**src/rtl/pipe_hazard_ctrl.sv**
```systemverilog
// Stall/flush controller for the five-stage pipeline: memory wait, divide occupancy,
// taken branch and load-use, in that priority, plus stall and memory-timeout bookkeeping.
module pipe_hazard_ctrl #(
    parameter int DIV_CYCLES  = 32,
    parameter int MEM_TIMEOUT = 1024
) (
    input  logic        clk,
    input  logic        rst,
    input  logic [4:0]  id_rs,
    input  logic [4:0]  id_rt,
    input  logic        id_uses_rs,
    input  logic        id_uses_rt,
    input  logic        ex_mem_read,
    input  logic [4:0]  ex_rd,
    input  logic        ex_branch_taken,
    input  logic        ex_div_start,
    input  logic        mem_req,
    input  logic        mem_ready,
    output logic        pc_wr,
    output logic        ifid_wr,
    output logic        idex_wr,
    output logic        exmem_wr,
    output logic        memwb_wr,
    output logic        ifid_flush,
    output logic        idex_flush,
    output logic        exmem_flush,
    output logic        memwb_flush,
    output logic        div_done,
    output logic        mem_timeout,
    output logic [31:0] stall_count
);

    localparam int DCW = $clog2(DIV_CYCLES);
    localparam int MWW = $clog2(MEM_TIMEOUT + 1);
    localparam logic [DCW-1:0] DIV_LOAD  = DCW'(DIV_CYCLES - 1);
    localparam logic [DCW-1:0] DIV_ONE   = DCW'(1);
    localparam logic [MWW-1:0] MEM_LIMIT = MWW'(MEM_TIMEOUT);
    localparam logic [MWW-1:0] MW_ONE    = MWW'(1);

    typedef enum logic [0:0] {
        RUN      = 1'b0,
        DIV_WAIT = 1'b1
    } state_t;

    state_t         state_r, state_nxt_s;
    logic [DCW-1:0] div_cnt_r, div_cnt_nxt_s;
    logic [MWW-1:0] mem_wait_cnt_r, mem_wait_nxt_s;
    logic           mem_timeout_r, mem_timeout_nxt_s;
    logic [31:0]    stall_count_r, stall_count_nxt_s;
    logic           memstall_s, divstall_s, loaduse_s, release_s;

    // Hazard conditions derived from the current state and pipeline inputs
    always_comb begin
        memstall_s = mem_req & ~mem_ready;
        divstall_s = ((state_r == RUN) & ex_div_start) |
                     ((state_r == DIV_WAIT) & (div_cnt_r != {DCW{1'b0}}));
        loaduse_s  = ex_mem_read & (ex_rd != 5'd0) &
                     ((id_uses_rs & (id_rs == ex_rd)) | (id_uses_rt & (id_rt == ex_rd)));
        release_s  = (state_r == DIV_WAIT) & (div_cnt_r == {DCW{1'b0}}) & ~memstall_s;
    end

    // Priority-resolved register enables and bubble requests
    always_comb begin
        pc_wr       = 1'b1;
        ifid_wr     = 1'b1;
        idex_wr     = 1'b1;
        exmem_wr    = 1'b1;
        memwb_wr    = 1'b1;
        ifid_flush  = 1'b0;
        idex_flush  = 1'b0;
        exmem_flush = 1'b0;
        memwb_flush = 1'b0;
        div_done    = release_s & ~rst;
        if (rst) begin
            pc_wr       = 1'b0;
            ifid_wr     = 1'b0;
            idex_wr     = 1'b0;
            exmem_wr    = 1'b0;
            memwb_wr    = 1'b0;
            ifid_flush  = 1'b1;
            idex_flush  = 1'b1;
            exmem_flush = 1'b1;
            memwb_flush = 1'b1;
        end else if (memstall_s) begin
            pc_wr       = 1'b0;
            ifid_wr     = 1'b0;
            idex_wr     = 1'b0;
            exmem_wr    = 1'b0;
            memwb_flush = 1'b1;
        end else if (divstall_s) begin
            pc_wr       = 1'b0;
            ifid_wr     = 1'b0;
            idex_wr     = 1'b0;
            exmem_flush = 1'b1;
        end else if (ex_branch_taken) begin
            ifid_flush  = 1'b1;
            idex_flush  = 1'b1;
        end else if (loaduse_s) begin
            pc_wr       = 1'b0;
            ifid_wr     = 1'b0;
            idex_flush  = 1'b1;
        end else begin
            pc_wr       = 1'b1;
        end
    end

    // Divider occupancy FSM; the counter keeps running under a memory wait
    always_comb begin
        state_nxt_s   = state_r;
        div_cnt_nxt_s = div_cnt_r;
        case (state_r)
            RUN: begin
                if (ex_div_start & ~memstall_s) begin
                    state_nxt_s   = DIV_WAIT;
                    div_cnt_nxt_s = DIV_LOAD;
                end else begin
                    state_nxt_s   = RUN;
                end
            end
            DIV_WAIT: begin
                if (div_cnt_r != {DCW{1'b0}}) begin
                    div_cnt_nxt_s = div_cnt_r - DIV_ONE;
                end else if (~memstall_s) begin
                    state_nxt_s   = RUN;
                end else begin
                    state_nxt_s   = DIV_WAIT;
                end
            end
            default: begin
                state_nxt_s   = RUN;
                div_cnt_nxt_s = {DCW{1'b0}};
            end
        endcase
    end

    // Saturating wait-run and stall counters, sticky timeout
    always_comb begin
        if (!memstall_s) begin
            mem_wait_nxt_s = {MWW{1'b0}};
        end else if (mem_wait_cnt_r == MEM_LIMIT) begin
            mem_wait_nxt_s = mem_wait_cnt_r;
        end else begin
            mem_wait_nxt_s = mem_wait_cnt_r + MW_ONE;
        end
        mem_timeout_nxt_s = mem_timeout_r | (mem_wait_nxt_s == MEM_LIMIT);
        if (!pc_wr && (stall_count_r != 32'hFFFF_FFFF)) begin
            stall_count_nxt_s = stall_count_r + 32'd1;
        end else begin
            stall_count_nxt_s = stall_count_r;
        end
    end

    // State registers
    always_ff @(posedge clk or posedge rst) begin
        if (rst) begin
            state_r        <= RUN;
            div_cnt_r      <= {DCW{1'b0}};
            mem_wait_cnt_r <= {MWW{1'b0}};
            mem_timeout_r  <= 1'b0;
            stall_count_r  <= 32'd0;
        end else begin
            state_r        <= state_nxt_s;
            div_cnt_r      <= div_cnt_nxt_s;
            mem_wait_cnt_r <= mem_wait_nxt_s;
            mem_timeout_r  <= mem_timeout_nxt_s;
            stall_count_r  <= stall_count_nxt_s;
        end
    end

    assign mem_timeout = mem_timeout_r;
    assign stall_count = stall_count_r;

endmodule
```
**config.mk**
```make
export PLATFORM = asap7
export DESIGN_NAME = pipe_hazard_ctrl
export DESIGN_NICKNAME = d
export VERILOG_FILES = /design/src/rtl/pipe_hazard_ctrl.sv
export SDC_FILE = /design/constraint.sdc
export NUM_CORES = 1
export LEC_CHECK = 0
export BUFFER_PORTS_ARGS = -buffer_cell BUFx2_ASAP7_75t_R
export CORE_MARGIN = 1
export CORE_UTILIZATION = 43
export CORNER = WC
export CTS_CLUSTER_DIAMETER = 10
export CTS_CLUSTER_SIZE = 28
export DETAILED_ROUTE_END_ITERATION = 6
export PLACE_DENSITY = 0.78
export SLEW_MARGIN = 25
export SYNTH_ARGS = -nofsm -noshare
export SYNTH_HDL_FRONTEND = slang
export SYNTH_SLANG_ARGS = --single-unit
```
**constraint.sdc**
```tcl
# times in ps, capacitances in fF
create_clock -name clk -period 1360 [get_ports clk]
set_clock_uncertainty 5 [all_clocks]
set_input_delay 272 -clock clk [delete_from_list [all_inputs] [get_ports clk]]
set_output_delay 272 -clock clk [all_outputs]
set_load 1 [all_outputs]
```
# Word level (Yosys, flattened, before mapping)
# Index checks and enable logic that the tools add are counted.
[classes]
bitwise = 18
n_lt_le_gt_ge = 0
n_addsub = 3
muxes = 33
multipliers = 0
eq_ne = 7
reduce_logical = 6
shifts = 0
n_div = 0
[op_table]
columns = ["operator", "n"]
rows = [
  ["adder 32 x 1 -> 32 bit (second input constant)", 1],
  ["inequality test 32 bit (second input constant)", 1],
  ["2-to-1 mux 1 bit", 27],
  ["equality test 11 bit (second input constant)", 2],
  ["2-to-1 mux 11 bit", 2],
  ["adder 11 x 1 -> 11 bit (second input constant)", 1],
  ["AND 1 bit", 11],
  ["equality test 5 bit", 2],
  ["2-to-1 mux 5 bit", 2],
  ["one-hot mux 5 bit (2 select lines)", 1],
  ["nonzero test 5 bit", 2],
  ["zero test 5 bit", 1],
  ["subtractor 5 x 1 -> 5 bit (second input constant)", 1],
  ["inequality test 2 x 1 -> 1 bit (second input constant)", 2],
  ["inverter 1 bit", 4],
  ["OR 1 bit", 3],
  ["one-hot mux 1 bit (2 select lines)", 1],
  ["AND reduction 2 bit", 1],
  ["logical AND 1 bit", 1],
  ["zero test 1 bit", 1],
]
[totals]
output_inout_bits = 43
mem_bits_rw = 0
memories = 0
reg_bits = 50
latchBits = 0
romBits = 0
elab_cells = 72

# Logic depth before layout (Yosys ltp)
# Gate-level depths: netlist of the first run.
[logic_depth]
word_depth = 11
ltp_mapped = 8
depth_no_buf = 7

# Worst setup path before layout of the first run
# No wires, ideal clock.
[synth_path]
path_type = "input -> output"
start = "in rst"
end = "out div_done"
stages = 3
t_required_ps = 1083.0
path_slack_ps = 439.7
path_buffers = 0
arrival_time_ps = 643.3
cell_sequence = "INVx1 -> AND2x2 -> AND3x1"
[synth_via]
elab_chain_cells = 2
[synth_rtl]
columns = ["element", "line", "rtl"]
rows = [
  ["start: declaration", "8", "input logic rst,"],
  ["inverter 1 bit", "73", "div_done = release_s & ~rst;"],
  ["AND 1 bit", "73", ""],
  ["end: declaration", "28", "output logic div_done,"],
]
# Every way passes these cells.

# Worst setup path in the final report of the first run
[layout_path]
start = "in ex_rd[4]"
end = "out pc_wr"
[layout_via]
elab_chain_cells = 9
elab_cells_between_ends = 13
[layout_rtl]
columns = ["element", "line", "rtl"]
rows = [
  ["start: declaration", "14", "input logic [4:0] ex_rd,"],
  ["equality test 5 bit", "58", "((id_uses_rs & (id_rs == ex_rd)) | (id_uses_rt & (id_rt == ex_rd)));"],
  ["AND 1 bit", "58", ""],
  ["OR 1 bit", "58", ""],
  ["AND 1 bit (*)", "57", "loaduse_s = ex_mem_read & (ex_rd != 5'd0) &"],
  ["2-to-1 mux 1 bit (*)", "98", "end else if (loaduse_s) begin"],
  ["2-to-1 mux 1 bit (*)", "95", "end else if (ex_branch_taken) begin"],
  ["2-to-1 mux 1 bit (*)", "90", "end else if (divstall_s) begin"],
  ["2-to-1 mux 1 bit (*)", "84", "end else if (memstall_s) begin"],
  ["2-to-1 mux 1 bit (*)", "74", "if (rst) begin"],
  ["end: declaration", "19", "output logic pc_wr,"],
]
# Mark *: on every way between the ends. The rest lies on a longest branch, timed or not.

==> impl_metrics.csv, run 1 <==
group,metric,value,unit
yosys,synth_largest_area_cell,"DFFASRHQNx1",
pwr,p_leak,562.0,nW
floorplan,core_area,97.10,um2
timing,relSlewSlack,48.39,%
critical_path,cp-endpoint,"pc_wr",
final_layout,utilization,54.11,%
critical_path,startpoint,"ex_rd[4]",
yosys,yosysSeqAreaShare,43.89,%
grt,grt_use_total,6.673,%
yosys,synth_area_per_cell,0.1459,um2
critical_path,crit_fanout,31,
yosys,yosys.area_share.simple,24.98,%
timing,setup_viol,0,
timing,fin_crit_sh,69.08,%
timing,rsz0062_at_grt,"no",
floorplan,die_area,144.5,um2
critical_path,r2r_setup_slack,802,ps
floorplan,die_height,12.02,um
pwr,switching_power,0.03212,mW
yosys,synth_top_area_share,43.89,%
pwr,pwr-share-clk,20.0,%
yosys,synthAdderAreaFrac,0,%
clocking,cts.sink_count,50,
clocking,cts_hold_buf,0,
flow_run,cap_violations,0,
clocking,clkTransAtPathRegs,67,ps
critical_path,r2r_cells,7,
route,drt_iter0_drc,70,
worst_hold_path,hold_class,"register to register",
place,gp_congestion,0.5505,
clocking,cts_root_buf,"BUFx2",
timing,final-max-slew-violation-count,0,
route,wl_m3,391,um
pwr,powerDensity,1743,nW/um2
clocking,insertion_delay,86,ps
final_layout,area_growth,21.67,%
place,portBuffers,66,
place,dpl-instance-area,51.38,um2
timing,layout_min_cycle_time,939.5,ps
place,dp.cells,475,
route,vias,2928,
critical_path,crit_type,"input pin to output pin",
final_layout,fin_area,52.55,um2
yosys,synth.top_cells.by_area,"DFFASRHQNx1 44%, XNOR2x1 8.1%, XNOR2x2 7.1%",
final_layout,drive_gt1_share,30.99,%
yosys,async_flop_share,100.0,%
clocking,cts_buffer_depth,2,
clocking,cts_made_buffers,5,
critical_path,start_kind,"input pin",
final_layout,layout.nets,436,
yosys,synthFlopType,"DFFASRHQNx1",
route,drcViolationCount,0,
outcome,outcome,"completed",
clocking,cts_resized,0,
route,wl_m2,285,um
grt,grt-ovfl-total,0,
place,dp_hpwl,611.3,um
pwr,ir_drop,617.6,uV
pwr,total_power,0.09161,mW
grt,grt_max_degree,34,
yosys,synth_comb_area_leader,"simple AND/OR/NAND/NOR gates",
critical_path,endpoint_kind,"output pin",
floorplan,fp-row-count,36,
timing,worst_pin_slew,165.2,ps
floorplan,initial_utilization,44.47,%
clocking,post-cts-setup-buffers,0,
route,wl_m4,97,um
grt,grt_pass1_wl,1.298,mm
critical_path,arrival,663,ps
route,vias_per_cell,6.037,
route,dr.pass1.iters,4,
final_layout,n_antenna_cell,0,
final_layout,multi_input_area,20.75,um2
pwr,comb_power_share,35.1,%
route,wirelength,788,um
critical_path,r2r_end,"stall_count[11]$_DFFE_PP0P_",
clocking,htreeDepth,2,
floorplan,ioPinCount,67,
yosys,synth_compound_area_share,6.786,%
critical_path,required,1083,ps
grt,grt_pass1_vias,2784,
timing,fmax,1064,MHz
final_layout,seqCellArea,18.95,um2
yosys,synth-seq-cells,50,
clocking,cts_tree,"done",
final_layout,fillers,498,
route,wl_per_cell,1.625,um
pwr,switching_share,35.06,%
yosys,ys_types,38,
yosys,yosysWarnings,1,
yosys,netlist_area,43.19,um2
pwr,pwr-share-seq,45.0,%
yosys,synthXorXnorAreaFrac,16.27,%
floorplan,chipWidth,12.02,um
route,ant_nets,0,
critical_path,r2r-start,"state_r$_DFF_PP0_",
pwr,internal_power,0.05893,mW
timing,hold_viol,0,
timing,setup_tns,0,ps
final_layout,fin_cells,485,
yosys,synth_cells,296,
## cells in the final DEF, fill, tap and decap left out, types with 2 or more instances in the layout
master,netlist,routed
AO21x2,2,2
NOR2x1,14,14
OAI21x1,3,3
OR4x1,5,5
NAND2x1,8,8
INVx2,1,2
AND4x1,15,15
INVx1,54,53
XNOR2x1,20,20
XOR2x2,3,3
AO32x1,2,2
DFFASRHQNx1,50,50
OR2x2,4,4
TIEHIx1,1,50
OR5x1,7,7
AOI21x1,2,2
XNOR2x2,19,19
AO21x1,12,12
BUFx2,4,74
OR3x1,7,7
OA21x2,3,3
AND5x1,4,4
BUFx10,0,2
AND3x1,29,29
AND2x2,10,10
## how the worst min path moves through the flow
stage / from / to / slack (ps) / cells after the start
floorplan: div_cnt_r[4]$_DFFE_PP0P_ / div_cnt_r[4]$_DFFE_PP0P_ / 79 / 1
global placement: div_cnt_r[4]$_DFFE_PP0P_ / div_cnt_r[4]$_DFFE_PP0P_ / 83 / 1
detailed placement: div_cnt_r[4]$_DFFE_PP0P_ / div_cnt_r[4]$_DFFE_PP0P_ / 84 / 1
CTS: div_cnt_r[4]$_DFFE_PP0P_ / div_cnt_r[4]$_DFFE_PP0P_ / 82 / 1
global route: stall_count[19]$_DFFE_PP0P_ / stall_count[19]$_DFFE_PP0P_ / 87 / 1
finish: stall_count[30]$_DFFE_PP0P_ / stall_count[30]$_DFFE_PP0P_ / 83 / 1
## metrics by stage
stage | hold WS, ps | setup WS, ps
after global placement | 82.77 | 430.7
after detailed placement | 83.96 | 423.1
after floorplan | 79.48 | 439.7
after CTS | 82.04 | 422.7
final | 82.82 | 420.5
after global routing | 87.14 | 406.4
## cell families after synthesis
family                    after synthesis
and+or+nand+nor                       110
buffers and inverters                  65
DFF                                    50
xor gates and xnor gates               42
AOI/OAI and AO/OA                      28
other                                   1
## layout make-up
class                      instances  area share [%]
timing repair buffer              70           10.10
sequential                        50           36.07
inverter                          55           4.634
tap                               72           3.996
tie                               50           4.162
clock buffer                       8           1.554
multi-input combinational        180           39.48
## synth_stat cells (all sizes together), types with 2 or more instances
cell type and instances:
XNOR2 39, NOR2 15, AND4 15, OR2 5, INV 55, AOI21 2, DFFASRHQN 50, OR3 7
AND2 11, OAI21 3, AND5 5, OR4 6, OA21 3, AND3 29, AO32 2, NAND2 8
XOR2 3, OR5 7, AO21 14, BUF 10
## critical path: stages
cell     delay, ps
BUFx2           31
XNOR2x2         45
AND4x1          43
AO32x1          42
AO21x1          32
BUFx2           93
INVx1           55
BUFx2           45
## power by group through the flow
stage                     combinational [mW]  sequential [mW]  clock [mW]
after global routing                  0.0339           0.0418      0.0196
after floorplan                       0.0264           0.0402           0
after detailed placement              0.0320           0.0421           0
final                                 0.0321           0.0412      0.0183
after CTS                             0.0320           0.0412      0.0187
after global placement                0.0314           0.0419           0
## flip-flops by register name (all words and copies together) (netlist names)
register / cells
stall_count: 32
mem_wait_cnt_r: 11
div_cnt_r: 5
mem_timeout: 1
state_r: 1
## per-layer routing
metal / vias to the layer above / global-route usage, % / part of all wire [%]
M6: 0 / 0 / 0
M5: 0 / 1.403 / 1.8
M7: - / 0 / 0
M2: 1613 / 14.37 / 36
M3: 172 / 13.49 / 50
M4: 18 / 3.421 / 12
M1: 1125 / - / -
No activity file was read; power rests on OpenSTA's default activity.
==> run 2, diff against run 1 <==
--- a/config.mk
+++ b/config.mk
@@ -12,7 +12,7 @@
 export CTS_CLUSTER_DIAMETER = 10
 export CTS_CLUSTER_SIZE = 28
 export DETAILED_ROUTE_END_ITERATION = 6
-export PLACE_DENSITY = 0.78
+export PLACE_DENSITY = 0.81
 export SLEW_MARGIN = 25
 export SYNTH_ARGS = -nofsm -noshare
 export SYNTH_HDL_FRONTEND = slang
==> constraint.sdc (replaced) <==
# times in ps, capacitances in fF
create_clock -name clk -period 809 [get_ports clk]
set_clock_uncertainty 5 [all_clocks]
set_input_delay 161.8 -clock clk [delete_from_list [all_inputs] [get_ports clk]]
set_output_delay 161.8 -clock clk [all_outputs]
set_load 1 [all_outputs]
==> impl_metrics.csv, run 2 (synthesis results as in run 1) <==
group,metric,value,unit
route,wirelength,780,um
floorplan,ioPinCount,67,
critical_path,worstPathCellList,"NAND2x1, OAI21x1, OR3x1, AO21x1, INVx1, BUFx2",
clocking,insertion_delay,86,ps
timing,fin_crit_sh,82.64,%
critical_path,crit_fanout,9,
timing,relSlewSlack,50.91,%
grt,grt_max_degree,35,
clocking,cts_resized,0,
outcome,outcome,"completed",
timing,rsz0062_at_grt,"no",
place,gp_congestion,0.5497,
grt,grt.busiest_layer,"M2",
critical_path,crit_type,"register to output pin",
grt,grt_use_total,6.588,%
critical_path,startpoint,"state_r$_DFF_PP0_",
floorplan,initial_utilization,44.47,%
route,dr.pass1.iters,4,
floorplan,die_height,12.02,um
route,vias,2921,
route,drcViolationCount,0,
floorplan,core_area,97.10,um2
clocking,cts_buffer_depth,2,
grt,grt_pass1_wl,1.289,mm
critical_path,start_kind,"register",
route,drt_iter0_drc,62,
critical_path,cpLargestDelayFamily,"flip-flops",
timing,final-max-slew-violation-count,0,
final_layout,largest_reg_flops,32,
grt,m4_usage,3.313,%
clocking,post-cts-setup-buffers,0,
clocking,cts_tree,"done",
final_layout,area_growth,21.20,%
critical_path,cp_slowest_stage_delay,154,ps
worst_hold_path,hold_class,"register to register",
route,vias_per_cell,6.035,
worst_hold_path,min_from,"div_cnt_r[4]$_DFFE_PP0P_",
final_layout,n_antenna_cell,0,
clocking,htreeDepth,2,
place,pre_cts_ws,184.3,ps
final_layout,fillers,491,
timing,hold_viol,0,
floorplan,die_area,144.5,um2
clocking,cts_made_buffers,5,
final_layout,layout_commonest_cell,"BUFx2",
clocking,cts.sink_count,50,
timing,setup_viol,0,
floorplan,chipWidth,12.02,um
timing,fmax,1496,MHz
route,wl_per_cell,1.612,um
place,dp_hpwl,617.4,um
clocking,cts_root_buf,"BUFx2",
timing,timing.final.ws_setup,140.4,ps
final_layout,layout.nets,436,
grt,grt_util_m3,13.84,%
clocking,cts_hold_buf,0,
grt,gr-usage-m2,14.00,%
critical_path,endpoint_kind,"output pin",
final_layout,drive_gt1_share,30.83,%
timing,layout_min_cycle_time,668.6,ps
critical_path,critical_path_buf_inv_count,2,
grt,grt-ovfl-total,0,
floorplan,fp-row-count,36,
pwr,total_power,0.1488,mW
place,portBuffers,66,
route,ant_nets,0,
grt,grt_pass1_vias,2831,
clocking,clkTransAtPathRegs,68,ps
critical_path,arrival,502,ps
final_layout,mostFrequentLayoutCells,"73 x BUFx2, 53 x INVx1, 50 x DFFASRHQNx1, 50 x TIEHIx1, 29 x AND3x1",
timing,setup_tns,0,ps
timing,worst_pin_slew,157.1,ps
critical_path,cp_slowest_cell,"DFFASRHQNx1",
flow_run,cap_violations,0,
pwr,powerDensity,2844,nW/um2
pwr,ir_drop,1162,uV
pwr,p_leak,557.8,nW
critical_path,r2r-start,"state_r$_DFF_PP0_",
critical_path,required,642,ps
-- run 2: where the power goes --
group / leakage [nW] / switching (mW) / total, mW / internal [mW]
Sequential: 124 / 0.0116 / 0.0688 / 0.0571
Combinational: 425 / 0.0246 / 0.0538 / 0.0288
Clock: 9.08 / 0.0175 / 0.0262 / 0.00870
-- run 2: final cells by class --
class                           count  area, um2  share of cell area [%]
Timing Repair Buffer               70      5.307                   10.14
Inverter                           55      2.435                   4.652
Tie cell                           50      2.187                   4.178
Sequential cell                    50      18.95                   36.21
Tap cell                           72      2.100                   4.011
Multi-Input combinational cell    180      20.75                   39.64
Clock inverter                      1    0.07290                  0.1393
Clock buffer                        6     0.5395                   1.031
-- run 2: path summary, 6_finish.rpt --
check,end,slack [ps],cells after the start
worst min register to register,div_cnt_r[4]$_DFFE_PP0P_,82,1
min in group asynchronous,div_cnt_r[4]$_DFFE_PP0P_,96,2
worst max register to register,stall_count[13]$_DFFE_PP0P_,256,7
max in group asynchronous,mem_wait_cnt_r[9]$_DFF_PP0_,472,5
worst max-delay path,pc_wr,140,6
worst min-delay path,div_cnt_r[4]$_DFFE_PP0P_,82,1
-- run 2: routing by layer --
metal | vias up | routed length [um]
M7 | - | 0
M6 | 0 | 0
M3 | 172 | 397
M1 | 1124 | -
M5 | 0 | 7
M4 | 19 | 89
M2 | 1606 | 286
-- run 2: metrics by stage --
stage / hold WS [ps] / instance area, um2 / cells / util [%]
global placement: 82.80 / 51.38 / 475 / 52.91
detailed placement: 83.25 / 51.38 / 475 / 52.91
global route: 78.11 / 52.34 / 484 / 53.90
CTS: 81.71 / 51.99 / 482 / 53.54
finish: 81.79 / 52.34 / 484 / 53.90
floorplan: 79.48 / 45.33 / 345 / -
==> run 3, diff against run 2 <==
--- a/config.mk
+++ b/config.mk
@@ -12,7 +12,7 @@
 export CTS_CLUSTER_DIAMETER = 10
 export CTS_CLUSTER_SIZE = 28
 export DETAILED_ROUTE_END_ITERATION = 6
-export PLACE_DENSITY = 0.81
+export PLACE_DENSITY = 0.78
 export SLEW_MARGIN = 25
 export SYNTH_ARGS = -nofsm -noshare
 export SYNTH_HDL_FRONTEND = slang
==> constraint.sdc (replaced) <==
# times in ps, capacitances in fF
create_clock -name clk -period 620 [get_ports clk]
set_clock_uncertainty 5 [all_clocks]
set_input_delay 124 -clock clk [delete_from_list [all_inputs] [get_ports clk]]
set_output_delay 124 -clock clk [all_outputs]
set_load 1 [all_outputs]
==> impl_metrics.csv, run 3 (synthesis results as in run 1) <==
group,metric,value,unit
outcome,outcome,"completed",
clocking,clkTransAtPathRegs,69,ps
final_layout,drive_gt1_share,31.97,%
critical_path,critical_path_buf_inv_count,2,
clocking,cts_hold_buf,0,
route,vias_per_cell,6.121,
final_layout,layout.nets,439,
critical_path,crit_fanout,4,
timing,worst_pin_slew,183.0,ps
place,pre_cts_ws,66.83,ps
critical_path,endpoint_kind,"output pin",
timing,rsz0062_at_grt,"no",
grt,grt_use_total,6.737,%
worst_hold_path,hold_class,"input pin to asynchronous set/reset pin",
timing,timing.final.ws_setup,34.45,ps
grt,grt_pass1_wl,1.310,mm
critical_path,crit_type,"register to output pin",
route,vias,2987,
pwr,powerDensity,3755,nW/um2
grt,grt_max_degree,40,
final_layout,largest_reg_flops,32,
floorplan,chipWidth,12.02,um
floorplan,die_height,12.02,um
flow_run,cap_violations,0,
timing,hold_viol,0,
critical_path,arrival,457,ps
clocking,cts_tree,"done",
clocking,htreeDepth,2,
final_layout,mostFrequentLayoutCells,"77 x BUFx2, 52 x INVx1, 50 x DFFASRHQNx1, 50 x TIEHIx1, 29 x AND3x1",
critical_path,cpLargestDelayFamily,"simple AND/OR/NAND/NOR gates",
timing,fmax,1708,MHz
final_layout,area_growth,21.71,%
pwr,ir_drop,1498,uV
critical_path,worstPathCellList,"AND5x2, OAI21x1, OR3x1, AO21x1, INVx2, BUFx2",
clocking,cts_buffer_depth,2,
place,portBuffers,66,
pwr,p_leak,559.0,nW
timing,layout_min_cycle_time,585.5,ps
route,drcViolationCount,0,
timing,fin_crit_sh,94.44,%
place,gp_congestion,0.5402,
route,ant_nets,0,
critical_path,cp_slowest_stage_delay,117,ps
floorplan,ioPinCount,67,
clocking,cts.sink_count,50,
timing,final-max-slew-violation-count,0,
floorplan,core_area,97.10,um2
route,drt_iter0_drc,62,
route,wl_per_cell,1.598,um
grt,grt_pass1_vias,2806,
critical_path,start_kind,"register",
critical_path,required,491,ps
clocking,cts_made_buffers,5,
final_layout,fillers,517,
grt,grt-ovfl-total,0,
place,dp_hpwl,604.5,um
timing,setup_viol,0,
final_layout,layout_commonest_cell,"BUFx2",
timing,setup_tns,0,ps
timing,relSlewSlack,42.81,%
floorplan,initial_utilization,44.47,%
final_layout,n_antenna_cell,0,
route,wirelength,780,um
clocking,cts_root_buf,"BUFx2",
clocking,insertion_delay,88,ps
floorplan,die_area,144.5,um2
critical_path,cp_slowest_cell,"DFFASRHQNx1",
route,dr.pass1.iters,3,
floorplan,fp-row-count,36,
run 3: path summary, 6_finish.rpt:
| kind | start | end | slack (ps) | cells past startpoint |
|---|---|---|---|---|
| hold reg to reg | stall_count[8]$_DFFE_PP0P_ | stall_count[8]$_DFFE_PP0P_ | 82 | 1 |
| hold / removal | rst | state_r$_DFF_PP0_ | 46 | 2 |
| setup / recovery | div_cnt_r[3]$_DFFE_PP0P_ | ifid_wr | 34 | 6 |
| max in group asynchronous | rst | stall_count[20]$_DFFE_PP0P_ | 400 | 3 |
| setup reg to reg | stall_count[1]$_DFFE_PP0P_ | stall_count[21]$_DFFE_PP0P_ | 91 | 6 |
| min in group clk | mem_req | mem_wait_cnt_r[1]$_DFF_PP0_ | 47 | 2 |
run 3: cell type report:
cell class / count / area [um2] / area share, %
Tap cell: 72 / 2.100 / 3.994
Inverter: 55 / 2.449 / 4.660
Multi-Input combinational cell: 180 / 20.92 / 39.81
Sequential cell: 50 / 18.95 / 36.06
Tie cell: 50 / 2.187 / 4.161
Clock buffer: 6 / 0.4374 / 0.8322
Timing Repair Buffer: 73 / 5.351 / 10.18
Clock inverter: 2 / 0.1604 / 0.3051
run 3: worst register-to-register path: stages (launching register included):
cell and delay [ps]:
DFFASRHQNx1 136, OR5x1 97, NOR3x1 41, OA211x2 77, AND2x2 52, AND3x1 54, XNOR2x1 37
run 3: power by group:
part           internal [mW]  switching, mW  total [mW]
Combinational         0.0402         0.0364      0.0771
Clock                0.00906         0.0240      0.0331
Sequential            0.0745         0.0126      0.0872
run 3: through the flow:
| stage | power (mW) | instance area [um2] | hold slack, ps | instances | utilization [%] |
|---|---|---|---|---|---|
| after CTS | 0.1961 | 52.23 | 43.49 | 486 | 53.78 |
| after floorplan | 0.1454 | 45.34 | 79.48 | 345 | - |
| after global placement | 0.1604 | 51.39 | 82.55 | 475 | 52.93 |
| after global routing | 0.2066 | 52.56 | 38.44 | 488 | 54.13 |
| after detailed placement | 0.1616 | 51.41 | 83.52 | 475 | 52.94 |
| final | 0.1974 | 52.56 | 46.08 | 488 | 54.13 |
run 3: per-layer routing:
| metal | track usage (%) | wire length, um |
|---|---|---|
| M2 | 14.72 | 275 |
| M4 | 3.503 | 101 |
| M3 | 13.45 | 391 |
| M5 | 1.375 | 12 |
| M7 | 0 | 0 |
| M6 | 0 | 0 |
run 3: what timing repair did:
item	4_1_cts	5_1_grt
setup buffers	3	2
hold endpoints to repair	0	0
gates resized for setup	0	2
setup endpoints to repair	2	2
